**src/rtl/cmd_decoder_pkg.sv**
```systemverilog
// Shared constants, frame offsets and state encoding for the Ethernet command decoder.
package cmd_decoder_pkg;

   localparam logic [15:0] OP_BANK_CC = 16'h4343;
   localparam logic [15:0] OP_BANK_FF = 16'h4646;
   localparam logic [15:0] OP_WR      = 16'h5757;
   localparam logic [15:0] OP_RD      = 16'h5252;

   localparam logic [5:0] OFF_ID     = 6'd14;
   localparam logic [5:0] OFF_OPCODE = 6'd16;
   localparam logic [5:0] OFF_ADDR   = 6'd20;
   localparam logic [5:0] OFF_DATA   = 6'd24;
   localparam logic [5:0] OFF_DRAIN  = 6'd28;

   localparam logic [5:0]  REPLY_LEN     = 6'd60;
   localparam logic [15:0] REPLY_HDR_LEN = 16'h000e;

   localparam logic [7:0] STATUS_OK  = 8'h00;
   localparam logic [7:0] STATUS_ERR = 8'h01;

   typedef enum logic [2:0] {
      RX_HDR,
      RX_CMD,
      RX_DRAIN,
      EXEC,
      TX,
      DROP
   } state_t;

endpackage

```
**src/rtl/cmd_reply_tx.sv**
```systemverilog
// Serializes the fixed 60-byte reply frame onto an 8-bit AXI-Stream.
// Fields must stay stable from i_start until o_done.
module cmd_reply_tx
   import cmd_decoder_pkg::*;
(
   input  logic        i_clk,
   input  logic        i_rst,
   input  logic        i_start,
   input  logic [47:0] i_dst_mac,
   input  logic [47:0] i_src_mac,
   input  logic [7:0]  i_id,
   input  logic [7:0]  i_status,
   input  logic [31:0] i_opcode,
   input  logic [31:0] i_addr,
   input  logic [31:0] i_data,
   output logic [7:0]  o_tdata,
   output logic        o_tvalid,
   output logic        o_tlast,
   input  logic        i_tready,
   output logic        o_done
);

   logic [5:0] r_idx;
   logic [7:0] r_tdata;
   logic       r_tvalid;
   logic       r_tlast;
   logic [5:0] w_sel_idx;
   logic [5:0] w_src_rel;
   logic [7:0] w_byte;

   // Index of the byte being loaded into the output register this cycle.
   assign w_sel_idx = i_start ? 6'd0 : r_idx + 6'd1;
   assign w_src_rel = w_sel_idx - 6'd6;

   always_comb begin
      w_byte = 8'h00;
      if (w_sel_idx < 6'd6)
         w_byte = 8'(i_dst_mac >> {3'd5 - w_sel_idx[2:0], 3'b000});
      else if (w_sel_idx < 6'd12)
         w_byte = 8'(i_src_mac >> {3'd5 - w_src_rel[2:0], 3'b000});
      else if (w_sel_idx == 6'd12)
         w_byte = REPLY_HDR_LEN[15:8];
      else if (w_sel_idx == 6'd13)
         w_byte = REPLY_HDR_LEN[7:0];
      else if (w_sel_idx == OFF_ID)
         w_byte = i_id;
      else if (w_sel_idx == OFF_ID + 6'd1)
         w_byte = i_status;
      else if (w_sel_idx < OFF_ADDR)
         w_byte = 8'(i_opcode >> {2'd3 - w_sel_idx[1:0], 3'b000});
      else if (w_sel_idx < OFF_DATA)
         w_byte = 8'(i_addr >> {w_sel_idx[1:0], 3'b000});
      else if (w_sel_idx < OFF_DRAIN)
         w_byte = 8'(i_data >> {w_sel_idx[1:0], 3'b000});
   end

   always_ff @(posedge i_clk or posedge i_rst) begin
      if (i_rst) begin
         r_idx    <= '0;
         r_tdata  <= '0;
         r_tvalid <= 1'b0;
         r_tlast  <= 1'b0;
      end else if (i_start) begin
         r_idx    <= '0;
         r_tdata  <= w_byte;
         r_tvalid <= 1'b1;
         r_tlast  <= 1'b0;
      end else if (r_tvalid && i_tready) begin
         if (r_tlast) begin
            r_tvalid <= 1'b0;
            r_tlast  <= 1'b0;
         end else begin
            r_idx   <= w_sel_idx;
            r_tdata <= w_byte;
            r_tlast <= (w_sel_idx == REPLY_LEN - 6'd1);
         end
      end
   end

   assign o_tdata  = r_tdata;
   assign o_tvalid = r_tvalid;
   assign o_tlast  = r_tlast;
   assign o_done   = r_tvalid && r_tlast && i_tready;

endmodule

```
**src/rtl/cmd_decoder.sv**
```systemverilog
// Parses host command frames, executes reads/writes on the CTRL and FMC
// register banks and hands the reply fields to the serializer.
module cmd_decoder
#(
   parameter logic [47:0] FPGA_MAC_ADDR = 48'h5a0102030405
)
(
   input  logic       gtx_clk_bufg,
   input  logic       gtx_reset,
   input  logic [7:0] gpio_dip_sw,
   output logic [7:0] gpio_led,
   input  logic [7:0] rx_axis_tdata,
   input  logic       rx_axis_tvalid,
   input  logic       rx_axis_tlast,
   output logic       rx_axis_tready,
   output logic [7:0] tx_axis_tdata,
   output logic       tx_axis_tvalid,
   output logic       tx_axis_tlast,
   input  logic       tx_axis_tready,
   output logic       frame_error
);
   import cmd_decoder_pkg::*;

   state_t      r_state, w_state_next;
   logic [5:0]  r_offset;
   logic        r_match_fpga, r_match_bcast;
   logic [47:0] r_src;
   logic [7:0]  r_id;
   logic [31:0] r_opcode, r_addr, r_data;
   logic [7:0]  r_status;
   logic [31:0] r_reply_data;
   logic        r_frame_error;
   logic [31:0] r_ctrl [8];
   logic [31:0] r_fmc  [8];

   logic        w_beat, w_exec, w_trunc, w_start, w_tx_done;
   logic [7:0]  w_mac_byte;
   logic        w_m_fpga, w_m_bcast, w_dst_ok;
   logic [31:0] w_data_eff, w_rd_val;
   logic        w_bank_ctrl, w_bank_fmc, w_op_wr, w_op_rd, w_cmd_ok;
   logic [2:0]  w_idx;
   logic [7:0]  w_wr_ctrl, w_wr_fmc;

   assign rx_axis_tready = (r_state != EXEC) && (r_state != TX);
   assign w_beat         = rx_axis_tvalid && rx_axis_tready;

   // Destination match is tracked byte by byte so the verdict is ready on byte 5.
   assign w_mac_byte = 8'(FPGA_MAC_ADDR >> {3'd5 - r_offset[2:0], 3'b000});
   assign w_m_fpga   = (r_offset == 6'd0 || r_match_fpga)  && (rx_axis_tdata == w_mac_byte);
   assign w_m_bcast  = (r_offset == 6'd0 || r_match_bcast) && (rx_axis_tdata == 8'hff);
   assign w_dst_ok   = (r_offset > 6'd5) || w_m_fpga || w_m_bcast;

   // When tlast lands on byte 27 the top data byte is still on the bus.
   assign w_data_eff  = (r_state == RX_CMD) ? {rx_axis_tdata, r_data[31:8]} : r_data;
   assign w_bank_ctrl = (r_opcode[31:16] == OP_BANK_CC);
   assign w_bank_fmc  = (r_opcode[31:16] == OP_BANK_FF);
   assign w_op_wr     = (r_opcode[15:0] == OP_WR);
   assign w_op_rd     = (r_opcode[15:0] == OP_RD);
   assign w_cmd_ok    = (w_bank_ctrl || w_bank_fmc) && (w_op_wr || w_op_rd) && (r_addr[31:3] == 29'd0);
   assign w_idx       = r_addr[2:0];
   assign w_rd_val    = w_bank_ctrl ? ((w_idx == 3'd7) ? {24'd0, gpio_dip_sw} : r_ctrl[w_idx])
                                    : r_fmc[w_idx];

   for (genvar gi = 0; gi < 8; gi++) begin : g_wr_en
      assign w_wr_ctrl[gi] = w_exec && w_cmd_ok && w_op_wr && w_bank_ctrl && (w_idx == 3'(gi)) && (gi != 7);
      assign w_wr_fmc[gi]  = w_exec && w_cmd_ok && w_op_wr && w_bank_fmc  && (w_idx == 3'(gi));
   end

   always_comb begin
      w_state_next = r_state;
      w_exec       = 1'b0;
      w_trunc      = 1'b0;
      w_start      = 1'b0;
      case (r_state)
         RX_HDR: if (w_beat) begin
            if (rx_axis_tlast) begin
               w_trunc      = w_dst_ok;
               w_state_next = RX_HDR;
            end else if (r_offset == 6'd5 && !w_dst_ok)
               w_state_next = DROP;
            else if (r_offset == OFF_ID - 6'd1)
               w_state_next = RX_CMD;
         end
         RX_CMD: if (w_beat) begin
            if (rx_axis_tlast) begin
               if (r_offset == OFF_DRAIN - 6'd1) begin
                  w_exec       = 1'b1;
                  w_state_next = EXEC;
               end else begin
                  w_trunc      = 1'b1;
                  w_state_next = RX_HDR;
               end
            end else if (r_offset == OFF_DRAIN - 6'd1)
               w_state_next = RX_DRAIN;
         end
         RX_DRAIN: if (w_beat && rx_axis_tlast) begin
            w_exec       = 1'b1;
            w_state_next = EXEC;
         end
         EXEC: begin
            w_start      = 1'b1;
            w_state_next = TX;
         end
         TX:   if (w_tx_done) w_state_next = RX_HDR;
         DROP: if (w_beat && rx_axis_tlast) w_state_next = RX_HDR;
         default: w_state_next = RX_HDR;
      endcase
   end

   always_ff @(posedge gtx_clk_bufg or posedge gtx_reset) begin
      if (gtx_reset) begin
         r_state       <= RX_HDR;
         r_offset      <= '0;
         r_match_fpga  <= 1'b0;
         r_match_bcast <= 1'b0;
         r_src         <= '0;
         r_id          <= '0;
         r_opcode      <= '0;
         r_addr        <= '0;
         r_data        <= '0;
         r_status      <= STATUS_OK;
         r_reply_data  <= '0;
         r_frame_error <= 1'b0;
      end else begin
         r_state       <= w_state_next;
         r_frame_error <= w_trunc;
         if (w_beat) begin
            if (rx_axis_tlast)
               r_offset <= '0;
            else if (r_offset != 6'd63)
               r_offset <= r_offset + 6'd1;
            if (r_offset <= 6'd5) begin
               r_match_fpga  <= w_m_fpga;
               r_match_bcast <= w_m_bcast;
            end
            if (r_offset >= 6'd6 && r_offset < 6'd12)
               r_src <= {r_src[39:0], rx_axis_tdata};
            if (r_offset == OFF_ID)
               r_id <= rx_axis_tdata;
            if (r_offset >= OFF_OPCODE && r_offset < OFF_ADDR)
               r_opcode <= {r_opcode[23:0], rx_axis_tdata};
            if (r_offset >= OFF_ADDR && r_offset < OFF_DATA)
               r_addr <= {rx_axis_tdata, r_addr[31:8]};
            if (r_offset >= OFF_DATA && r_offset < OFF_DRAIN)
               r_data <= {rx_axis_tdata, r_data[31:8]};
         end
         if (w_exec) begin
            r_status     <= w_cmd_ok ? STATUS_OK : STATUS_ERR;
            r_reply_data <= !w_cmd_ok ? 32'd0 : (w_op_wr ? w_data_eff : w_rd_val);
         end
      end
   end

   always_ff @(posedge gtx_clk_bufg or posedge gtx_reset) begin
      if (gtx_reset) begin
         for (int i = 0; i < 8; i++) begin
            r_ctrl[i] <= '0;
            r_fmc[i]  <= '0;
         end
      end else begin
         for (int i = 0; i < 8; i++) begin
            if (w_wr_ctrl[i]) r_ctrl[i] <= w_data_eff;
            if (w_wr_fmc[i])  r_fmc[i]  <= w_data_eff;
         end
      end
   end

   assign gpio_led    = r_ctrl[0][7:0];
   assign frame_error = r_frame_error;

   cmd_reply_tx u_reply_tx (
      .i_clk     (gtx_clk_bufg),
      .i_rst     (gtx_reset),
      .i_start   (w_start),
      .i_dst_mac (r_src),
      .i_src_mac (FPGA_MAC_ADDR),
      .i_id      (r_id),
      .i_status  (r_status),
      .i_opcode  (r_opcode),
      .i_addr    (r_addr),
      .i_data    (r_reply_data),
      .o_tdata   (tx_axis_tdata),
      .o_tvalid  (tx_axis_tvalid),
      .o_tlast   (tx_axis_tlast),
      .i_tready  (tx_axis_tready),
      .o_done    (w_tx_done)
   );

endmodule

```
**config.mk**
```make
export PLATFORM = ihp-sg13g2
export DESIGN_NAME = cmd_decoder
export DESIGN_NICKNAME = d
export VERILOG_FILES = /design/src/rtl/cmd_decoder_pkg.sv /design/src/rtl/cmd_reply_tx.sv /design/src/rtl/cmd_decoder.sv
export SDC_FILE = /design/constraint.sdc
export NUM_CORES = 2
export LEC_CHECK = 0
export ABC_CLOCK_PERIOD_IN_PS = 22700
export BUFFER_PORTS_ARGS = -buffer_cell sg13g2_buf_2
export CORE_AREA = 22 22 399 402
export DETAILED_ROUTE_END_ITERATION = 10
export DIE_AREA = 0 0 421 424
export GPL_TIMING_DRIVEN = 0
export MAX_ROUTING_LAYER = Metal4
export SLEW_MARGIN = 40
export SYNTH_ARGS = -nofsm -noshare
export SYNTH_HDL_FRONTEND = slang
export SYNTH_HIERARCHICAL = 1
export SYNTH_SLANG_ARGS = --single-unit
export TNS_END_PERCENT = 50
```
**constraint.sdc**
```tcl
create_clock -name gtx_clk_bufg -period 22.7 [get_ports gtx_clk_bufg]
set_input_delay 1.135 -clock gtx_clk_bufg [delete_from_list [all_inputs] [get_ports gtx_clk_bufg]]
set_output_delay 1.135 -clock gtx_clk_bufg [all_outputs]
set_load 0.01 [all_outputs]
```
**ihp-sg13g2_excerpts/config.mk**
```make
# From ihp-sg13g2/config.mk (excerpt)
# A value set with ?= is a default, which the design's own settings replace.
export DONT_USE_CELLS += \
sg13g2_lgcp_1 \
sg13g2_sighold \
sg13g2_slgcp_1 \
sg13g2_dfrbp_2
export IO_PLACER_V ?= Metal2
export IO_PLACER_H ?= Metal3
export CORE_MARGIN ?= 17.5
export PLACE_DENSITY ?= 0.65
export MIN_ROUTING_LAYER    ?= Metal2
export MAX_ROUTING_LAYER    ?= Metal5
```
**ihp-sg13g2_excerpts/tech.lef**
```lef
# From ihp-sg13g2/lef/sg13g2_tech.lef (excerpt)
LAYER Metal2
  TYPE ROUTING ;
  DIRECTION VERTICAL ;
  PITCH 0.48 ;
  WIDTH 0.20 ;
END Metal2
LAYER Metal3
  TYPE ROUTING ;
  DIRECTION HORIZONTAL ;
  PITCH 0.42 ;
  WIDTH 0.20 ;
END Metal3
LAYER Metal4
  TYPE ROUTING ;
  DIRECTION VERTICAL ;
  PITCH 0.48 ;
  WIDTH 0.20 ;
END Metal4
LAYER Metal5
  TYPE ROUTING ;
  DIRECTION HORIZONTAL ;
  PITCH 0.42 ;
  WIDTH 0.20 ;
END Metal5
# From ihp-sg13g2/lef/sg13g2_stdcell.lef (excerpt)
SITE CoreSite
  CLASS CORE ;
  SIZE 0.48 BY 3.78 ;
END CoreSite
```
**ihp-sg13g2_excerpts/setRC.tcl**
```tcl
# From ihp-sg13g2/setRC.tcl (excerpt)
# Resistance in kohm and capacitance in pF, per um of wire. Final timing uses extracted values instead.
set_layer_rc -layer Metal2 -resistance 2.53519E-03 -capacitance 1.69121E-04
set_layer_rc -layer Metal3 -resistance 1.54329E-03 -capacitance 1.82832E-04
set_layer_rc -layer Metal4 -resistance 6.31424E-04 -capacitance 1.66454E-04
set_layer_rc -layer Metal5 -resistance 6.84051E-04 -capacitance 8.57431E-05
set_wire_rc -signal -resistance 2.07259E-03 -capacitance 1.73072E-04
set_wire_rc -clock -resistance 2.48603E-03 -capacitance 1.44812E-04
```
**ihp-sg13g2_excerpts/cells.lib**
```liberty
/* An excerpt, not the whole library; the values are those that the flow read. Cells: for some kinds
   of gate, the type with the most instances after synthesis. It also covers part of the worst setup
   path after synthesis. Some of that path's arcs have their delay table, in full. Where several
   tables fit an arc's edges, the slowest sets its delay; tables that set no delay on this path are
   left out. Further tables are examples, with their first few index points only. Everything else is
   left out. */
/* ihp-sg13g2/lib/sg13g2_stdcell_typ_1p20V_25C.lib */
library (sg13g2_stdcell_typ_1p20V_25C) {
  delay_model : table_lookup;
  capacitive_load_unit (1,pf);
  leakage_power_unit : "1pW";
  time_unit : "1ns";
  voltage_unit : "1V";
  nom_temperature : 25;
  nom_voltage : 1.2;
  operating_conditions (sg13g2_stdcell_typ_1p20V_25C) {
    process : 1;
    temperature : 25;
    voltage : 1.2;
  }
  power_lut_template (POWER_7x7ds1) {
    variable_1 : input_transition_time;
    variable_2 : total_output_net_capacitance;
  }
  lu_table_template (TIMING_DELAY_7x7ds1) {
    variable_1 : input_net_transition;
    variable_2 : total_output_net_capacitance;
  }
  power_lut_template (passive_POWER_7x1ds1) {
    variable_1 : input_transition_time;
  }
  cell (sg13g2_a21oi_1) {
    area : 9.072;
    pin (Y) {
      direction : "output";
      function : "!((A1*A2)+B1)";
      max_capacitance : 0.3;
      timing () {
        related_pin : "B1";
        timing_sense : negative_unate;
        timing_type : combinational;
        when : "(A1 * !A2)";
        cell_rise (TIMING_DELAY_7x7ds1) {
          index_1 ("0.0186, 0.0966, 0.174, 0.3294, 0.6408, 1.263, 2.5074");
          index_2 ("0.001, 0.0234, 0.039, 0.0648, 0.108, 0.18, 0.3");
          values ( \
            "0.0442518, 0.177882, 0.26846, 0.41776, 0.667508, 1.08338, 1.7764", \
            "0.0714742, 0.213119, 0.303945, 0.453705, 0.703854, 1.11994, 1.81422", \
            "0.0880628, 0.246723, 0.338496, 0.488213, 0.738568, 1.15557, 1.84807", \
            "0.110441, 0.306734, 0.407092, 0.56081, 0.811394, 1.22783, 1.92065", \
            "0.141166, 0.397947, 0.520893, 0.695059, 0.958079, 1.3774, 2.0701", \
            "0.181362, 0.523613, 0.681658, 0.900786, 1.2082, 1.66193, 2.36418", \
            "0.233712, 0.687653, 0.901985, 1.1898, 1.58521, 2.13159, 2.91669" \
          );
        }
      }
    }
    pin (A1) {
      direction : "input";
      capacitance : 0.00301392;
      rise_capacitance : 0.00298592;
      fall_capacitance : 0.00304192;
    }
    pin (A2) {
      direction : "input";
      capacitance : 0.00304949;
      rise_capacitance : 0.00309582;
      fall_capacitance : 0.00300316;
    }
    pin (B1) {
      direction : "input";
      capacitance : 0.00287829;
      rise_capacitance : 0.0029488;
      fall_capacitance : 0.00280779;
    }
  }
  cell (sg13g2_buf_2) {
    area : 9.072;
    cell_leakage_power : 181.545;
    pin (X) {
      direction : "output";
      function : "A";
      max_capacitance : 0.6;
    }
    pin (A) {
      direction : "input";
      capacitance : 0.00261926;
      rise_capacitance : 0.002663;
      fall_capacitance : 0.00257552;
    }
  }
  cell (sg13g2_dfrbpq_1) {
    area : 48.9888;
    cell_leakage_power : 510.516;
    pin (Q) {
      direction : "output";
      function : "IQ";
      max_capacitance : 0.3;
    }
    pin (CLK) {
      direction : "input";
      capacitance : 0.00276968;
      rise_capacitance : 0.00296935;
      fall_capacitance : 0.00253673;
      internal_power () {
        rise_power (passive_POWER_7x1ds1) {
          index_1 ("0.0186, 0.0966, 0.174");
          values ( \
            "0.0110468, 0.0106605, 0.0106869" \
          );
        }
      }
    }
    pin (D) {
      direction : "input";
      capacitance : 0.00141962;
      rise_capacitance : 0.00140953;
      fall_capacitance : 0.00142972;
    }
    pin (RESET_B) {
      direction : "input";
      capacitance : 0.00508666;
      rise_capacitance : 0.00509659;
      fall_capacitance : 0.00507838;
    }
    ff (IQ,IQN) {
      clear : "RESET_B'";
      clocked_on : "CLK";
      next_state : "D";
    }
  }
  cell (sg13g2_mux2_1) {
    area : 18.144;
    cell_leakage_power : 246.339;
    pin (X) {
      direction : "output";
      function : "(!S*A0)+(S*A1)";
      max_capacitance : 0.3;
      timing () {
        related_pin : "S";
        timing_sense : negative_unate;
        timing_type : combinational;
        when : "(A0 * !A1)";
        cell_fall (TIMING_DELAY_7x7ds1) {
          index_1 ("0.0186, 0.0966, 0.174, 0.3294, 0.6408, 1.263, 2.5074");
          index_2 ("0.001, 0.0234, 0.039, 0.0648, 0.108, 0.18, 0.3");
          values ( \
            "0.138607, 0.204684, 0.240811, 0.299048, 0.395457, 0.555442, 0.821987", \
            "0.171992, 0.237997, 0.274246, 0.332492, 0.428918, 0.58914, 0.855724", \
            "0.193266, 0.259153, 0.295551, 0.353757, 0.450214, 0.610351, 0.876965", \
            "0.223782, 0.289763, 0.326061, 0.384371, 0.480781, 0.640974, 0.90745", \
            "0.268417, 0.334422, 0.370815, 0.429111, 0.525507, 0.685743, 0.952196", \
            "0.330238, 0.396961, 0.433315, 0.491585, 0.588106, 0.748273, 1.01484", \
            "0.412935, 0.481315, 0.517845, 0.576458, 0.672935, 0.833431, 1.0999" \
          );
        }
      }
      internal_power () {
        related_pin : "S";
        rise_power (POWER_7x7ds1) {
          index_1 ("0.0186, 0.0966");
          index_2 ("0.001, 0.0234, 0.039");
          values ( \
            "0.00907677, 0.00945737, 0.00948487", \
            "0.00898543, 0.00934673, 0.00940513" \
          );
        }
      }
    }
    pin (A0) {
      direction : "input";
      capacitance : 0.00278055;
      rise_capacitance : 0.00282301;
      fall_capacitance : 0.00273808;
    }
    pin (A1) {
      direction : "input";
      capacitance : 0.00288461;
      rise_capacitance : 0.0029269;
      fall_capacitance : 0.00284232;
    }
    pin (S) {
      direction : "input";
      capacitance : 0.00505031;
      rise_capacitance : 0.00509659;
      fall_capacitance : 0.00500403;
    }
  }
  cell (sg13g2_nand2_1) {
    area : 7.2576;
    cell_leakage_power : 81.2456;
    pin (Y) {
      direction : "output";
      function : "!(A*B)";
      max_capacitance : 0.3;
    }
    pin (A) {
      direction : "input";
      capacitance : 0.00288593;
      rise_capacitance : 0.00292764;
      fall_capacitance : 0.00284422;
    }
    pin (B) {
      direction : "input";
      capacitance : 0.00297812;
      rise_capacitance : 0.00309603;
      fall_capacitance : 0.0028602;
    }
  }
  cell (sg13g2_nor4_2) {
    area : 21.7728;
    pin (Y) {
      direction : "output";
      function : "!(A+B+C+D)";
      max_capacitance : 0.6;
      timing () {
        related_pin : "D";
        timing_sense : negative_unate;
        timing_type : combinational;
        cell_rise (TIMING_DELAY_7x7ds1) {
          index_1 ("0.0186, 0.0966, 0.174, 0.3294, 0.6408, 1.263, 2.5074");
          index_2 ("0.001, 0.0468, 0.078, 0.1296, 0.216, 0.36, 0.6");
          values ( \
            "0.0622659, 0.339914, 0.524625, 0.829638, 1.33947, 2.18925, 3.60652", \
            "0.0865372, 0.365531, 0.550956, 0.856861, 1.36738, 2.21835, 3.6346", \
            "0.10441, 0.392836, 0.578081, 0.88404, 1.39485, 2.24543, 3.66182", \
            "0.129409, 0.45039, 0.636735, 0.941819, 1.453, 2.30386, 3.72115", \
            "0.166101, 0.55329, 0.753328, 1.06395, 1.57442, 2.42375, 3.84058", \
            "0.220015, 0.705173, 0.942359, 1.28658, 1.81679, 2.66525, 4.07752", \
            "0.301002, 0.919793, 1.21571, 1.63282, 2.23821, 3.14494, 4.57077" \
          );
        }
      }
    }
    pin (A) {
      direction : "input";
      capacitance : 0.00575888;
      rise_capacitance : 0.00569235;
      fall_capacitance : 0.0058254;
    }
    pin (B) {
      direction : "input";
      capacitance : 0.00571716;
      rise_capacitance : 0.00569981;
      fall_capacitance : 0.0057345;
    }
    pin (C) {
      direction : "input";
      capacitance : 0.00567206;
      rise_capacitance : 0.00570015;
      fall_capacitance : 0.00564397;
    }
    pin (D) {
      direction : "input";
      capacitance : 0.00553397;
      rise_capacitance : 0.00571868;
      fall_capacitance : 0.00534926;
    }
  }
  cell (sg13g2_o21ai_1) {
    area : 9.072;
    cell_leakage_power : 126.64;
    pin (Y) {
      direction : "output";
      function : "!((A1+A2)*B1)";
      max_capacitance : 0.3;
    }
    pin (A1) {
      direction : "input";
      capacitance : 0.00337155;
      rise_capacitance : 0.00346418;
      fall_capacitance : 0.00327892;
    }
    pin (A2) {
      direction : "input";
      capacitance : 0.0033406;
      rise_capacitance : 0.00352754;
      fall_capacitance : 0.00315366;
    }
    pin (B1) {
      direction : "input";
      capacitance : 0.00320963;
      rise_capacitance : 0.00329962;
      fall_capacitance : 0.00311964;
    }
  }
}
```
* Use of the excerpt's cells after synthesis
** Cells by type
- dfrbpq_1 :: number 693, total area 33949.2 µm²
- mux2_1 :: number 593, total area 10759.4 µm²
- o21ai_1 :: number 199, total area 1805.3 µm²
- nand2_1 :: number 179, total area 1299.1 µm²
- buf_2 :: number 164, total area 1487.8 µm²
- a21oi_1 :: number 109, total area 988.8 µm²
- nor4_2 :: number 8, total area 174.2 µm²
- other types (32) :: number 895, total area 12967.0 µm²
- total :: number 2840, total area 63430.9 µm²

* Slew, load and delay along the worst setup path after synthesis
Ideal clock, no wire load.
** Launch
- Path kind :: input port to flip-flop
- Arrival at the input port :: 1.1350 ns
** Arc by arc
- buf_2 :: arc A->X, edge in and out rise->rise, slew at the input 0.0000 ns, fanout 8, load capacitance 0.0242 pF, cell delay 0.0825 ns
- nand2_1 :: arc A->Y, edge in and out rise->fall, slew at the input 0.0596 ns, fanout 2, load capacitance 0.0051 pF, cell delay 0.0609 ns
- nand2b_1 :: arc A_N->Y, edge in and out fall->fall, slew at the input 0.0481 ns, fanout 2, load capacitance 0.0054 pF, cell delay 0.0936 ns
- a21oi_1 :: arc B1->Y, edge in and out fall->rise, slew at the input 0.0515 ns, fanout 1, load capacitance 0.0039 pF, cell delay 0.0732 ns
- buf_4 :: arc A->X, edge in and out rise->rise, slew at the input 0.0641 ns, fanout 9, load capacitance 0.0256 pF, cell delay 0.1155 ns
- nand4_1 :: arc B->Y, edge in and out rise->fall, slew at the input 0.0441 ns, fanout 3, load capacitance 0.0110 pF, cell delay 0.1604 ns
- nor4_2 :: arc D->Y, edge in and out fall->rise, slew at the input 0.1676 ns, fanout 1, load capacitance 0.0087 pF, cell delay 0.1514 ns
- buf_8 :: arc A->X, edge in and out rise->rise, slew at the input 0.1507 ns, fanout 5, load capacitance 0.0363 pF, cell delay 0.1252 ns
- buf_8 :: arc A->X, edge in and out rise->rise, slew at the input 0.0372 ns, fanout 10, load capacitance 0.0510 pF, cell delay 0.0845 ns
- mux2_1 :: arc S->X, edge in and out rise->fall, slew at the input 0.0392 ns, fanout 1, load capacitance 0.0014 pF, cell delay 0.1487 ns
** End of the path
- Arrival :: 2.2309 ns
- Required time :: 22.5781 ns
- Slack :: 20.3472 ns

==> run summary <==
Worst Path Max Fanout: 8
Hold Crit Start: r_fmc[161]$_DFFE_PP0P_
Port Buffer Count: 32
Synth Register Bits: 693
Initial DRC Count: 1702
first-pass GRT wire length: 223 mm
hold buffer count at CTS: 0
Power Dens Cells: 45.3 nW/µm²
final setup TNS: 0 ns
remaining global-route overflow: 0
sequential-to-total area share from yosys stat: 0.535
CP Cell Sequence: buf_2 > nand2_1 > nand2b_1 > a21oi_1 > buf_4 > buf_1 > nand4_1 > nor2_1 > buf_2 > buf_8 > buf_1 > mux2_1
clk_skew: 0.0122 ns
GR Layer Usage Metal4: 0.00477
fin crit period: 2.98 ns
minimum hold slack: 0.279 ns
Mean Syn Cell Area: 22.3 µm²
max-fanout violation count: 1
Most Crowded Layer GR: Metal2
CP peak stage delay: 0.31 ns
post-detailed-route via-to-cell ratio: 7.47
initial antenna violation count: 2
critical path class: in -> reg
reg2reg start: r_addr[2]$_DFFE_PP0P_
# DRC: 0
Die Y: 424 µm
Slew @ Worst Pin: 0.617 ns
Max-Cap Viols: 0
Resized Gates After CTS: 0
fin nets: 3393
static leakage: 4950 nW
Die Span X: 421 µm
Metal3 usage: 0.186
CP Data Arrival Time: 3.20 ns
GRT Metal2 Usage: 0.258
largest family of logic cells by synthesized area: multiplexers
total CTS buffers: 104
failing checks: max-fanout violations
Slew HR: 0.754
via count: 25.3k
io pins: 41
P&R area growth vs syn: 13.1%
GR Util All Layers: 0.153
post-synthesis xor/xnor area fraction: 0.00183
status: finished with violations
Clk pin slew, worst setup/hold paths: 0.02 ns
Detailed Place HPWL: 122 mm
DR WL/cell: 45.4 µm
vias in the first global route: 26.4k
final hold vios: 0
post-synthesis simple-gate area fraction: 0.0754
Crit path max-delay family: buffers and inverters
worst skew pair latency: 0.35 ns
fin crit share: 0.131
cell count after synthesis: 2840
Clk Tree Root Cell: buf_16
Setup Viol. Count Final: 0
TAP cells: 0
Core ar.: 142000 µm²
postcts setup bufs: 0
die area: 179000 µm²
Initial DRT Pass Iterations: 4
setup repair after global routing missed its margin: no
Routability Congestion: 0.605
crit end category: register
Final Max Slew Viols: 0
Buf/Inv on CP: 6
# rows: 100
share of cells above drive strength 1: 0.115
warnings from Yosys: 4
Max Freq: 336 MHz
clock tree buffer depth: 3
Synth Cell Area: 63400 µm²
CP startpoint kind: input port
slowest cell on the critical path: buf_1
CTS tree: done
H-tree levels: 4
crit path launch: rx_axis_tlast
post-synthesis mux area share: 0.250
compound-cell area share of the yosys netlist: 0.0795
worst min path class: reg -> reg
Initial Util: 0.445
# clock sinks: 693
CP Data Required Time: 22.92 ns
largest net degree at the start of global routing: 17
WL final: 154 mm
Synth cell types: 39
DRT antenna net count: 0
worst vdd ir: 1560 µV
-- metal layers --
metal,wire length (µm),vias up
Metal1,-,11922
Metal2,74200,12414
Metal3,72100,919
Metal4,7200,0
Metal5,0,-
-- layout by cell type, fill, tap and decap left out, drive strengths merged, types with 49 or more instances in the layout --
cell,count
a21o,78
a22oi,61
nand2b,61
nand2,180
mux2,593
mux4,133
dfrbpq,693
and2,79
a21oi,110
o21ai,199
tielo,49
nor2,77
buf,822
-- report_power, final --
| part | switching (W) | internal (W) |
|---|---|---|
| registers | 0.0000120 | 0.00169 |
| logic | 0.000282 | 0.000165 |
| clock network | 0.000371 | 0.000725 |
-- through the flow --
stage	utilization	instance area (µm²)	cells	worst slack, ns	total power [W]
3_5_place_dp	0.467	66600	3266	19.42	0.00215
2_1_floorplan	-	63900	2898	10.01	0.00205
4_1_cts	0.504	71700	3380	19.83	0.00323
3_3_place_gp	0.450	64100	2930	6.01	0.00219
6_report	0.504	71700	3382	19.72	0.00325
5_1_grt	0.504	71700	3382	19.69	0.00332
-- logic make-up after synthesis --
logic type,after synthesis
buffers and inverters,380
muxes,726
and+or+nand+nor,543
xor gates and xnor gates,8
DFF,693
other,2
AOI/OAI and AO/OA,488
-- Yosys cell counts --
| cell type | instances | area, µm² |
|---|---|---|
| a21o_1 | 78 | 991 |
| a21oi_1 | 109 | 989 |
| a21oi_2 | 1 | 14.5 |
| a221oi_1 | 40 | 581 |
| a22oi_1 | 61 | 662 |
| and2_1 | 79 | 717 |
| and3_1 | 8 | 102 |
| and4_1 | 4 | 58.1 |
| buf_1 | 114 | 827 |
| buf_2 | 164 | 1490 |
| buf_4 | 33 | 479 |
| buf_8 | 29 | 684 |
| dfrbpq_1 | 693 | 33900 |
| inv_1 | 39 | 212 |
| inv_2 | 1 | 7.26 |
| mux2_1 | 593 | 10800 |
| mux4_1 | 133 | 5070 |
| nand2_1 | 179 | 1300 |
| nand2_2 | 1 | 10.9 |
| nand2b_1 | 60 | 544 |
| nand2b_2 | 1 | 14.5 |
| nand3_1 | 20 | 181 |
| nand3b_1 | 7 | 88.9 |
| nand4_1 | 23 | 250 |
| nor2_1 | 75 | 544 |
| nor2_2 | 2 | 21.8 |
| nor2b_1 | 19 | 172 |
| nor3_1 | 27 | 245 |
| nor3_2 | 2 | 32.7 |
| nor4_1 | 12 | 131 |
| nor4_2 | 8 | 174 |
| o21ai_1 | 199 | 1810 |
| or2_1 | 6 | 54.4 |
| or3_1 | 1 | 12.7 |
| or4_1 | 9 | 131 |
| tiehi | 1 | 7.26 |
| tielo | 1 | 7.26 |
| xnor2_1 | 5 | 72.6 |
| xor2_1 | 3 | 43.5 |
-- final cells by class --
class,count,area (µm²)
tie,60,435
antenna,2,10.9
inverter,40,220
sequential,693,33900
clock buffer,114,5150
fill,7464,70700
buffer,340,3480
timing repair buffer,368,2730
multi-input combinational,1765,25800
-- tightest hold or removal path: stages, from the launching register on --
cell and delay, ns:
dfrbpq_1 0.17, nand2_1 0.04, o21ai_1 0.04
-- sequential cells by signal (all words and copies together), names as in the netlist --
name	flops
r_reply_data	32
r_fmc	256
u_reply_tx/o_tlast	1
r_opcode	32
u_reply_tx/o_tvalid	1
u_reply_tx/r_idx	6
r_offset	6
r_ctrl	216
r_id	8
u_reply_tx/o_tdata	8
r_data	32
gpio_led	8
r_state	3
r_match_bcast	1
r_src	48
r_status	1
r_addr	32
r_match_fpga	1
frame_error	1
-- path summary, 6_finish.rpt --
| kind | slack (ns) | cells after the start | to |
|---|---|---|---|
| min in group asynchronous | 1.02 | 2 | u_reply_tx/r_idx[5]$_DFFE_PP0P_ |
| worst min-delay path | 0.28 | 2 | r_fmc[161]$_DFFE_PP0P_ |
| max in group asynchronous | 20.17 | 9 | r_fmc[128]$_DFFE_PP0P_ |
| worst max register to register | 19.91 | 9 | r_reply_data[6]$_DFFE_PP0P_ |
| worst min register to register | 0.28 | 2 | r_fmc[161]$_DFFE_PP0P_ |
| worst max-delay path | 19.72 | 12 | r_ctrl[41]$_DFFE_PP0P_ |
Power figures use the tool's default switching activity.
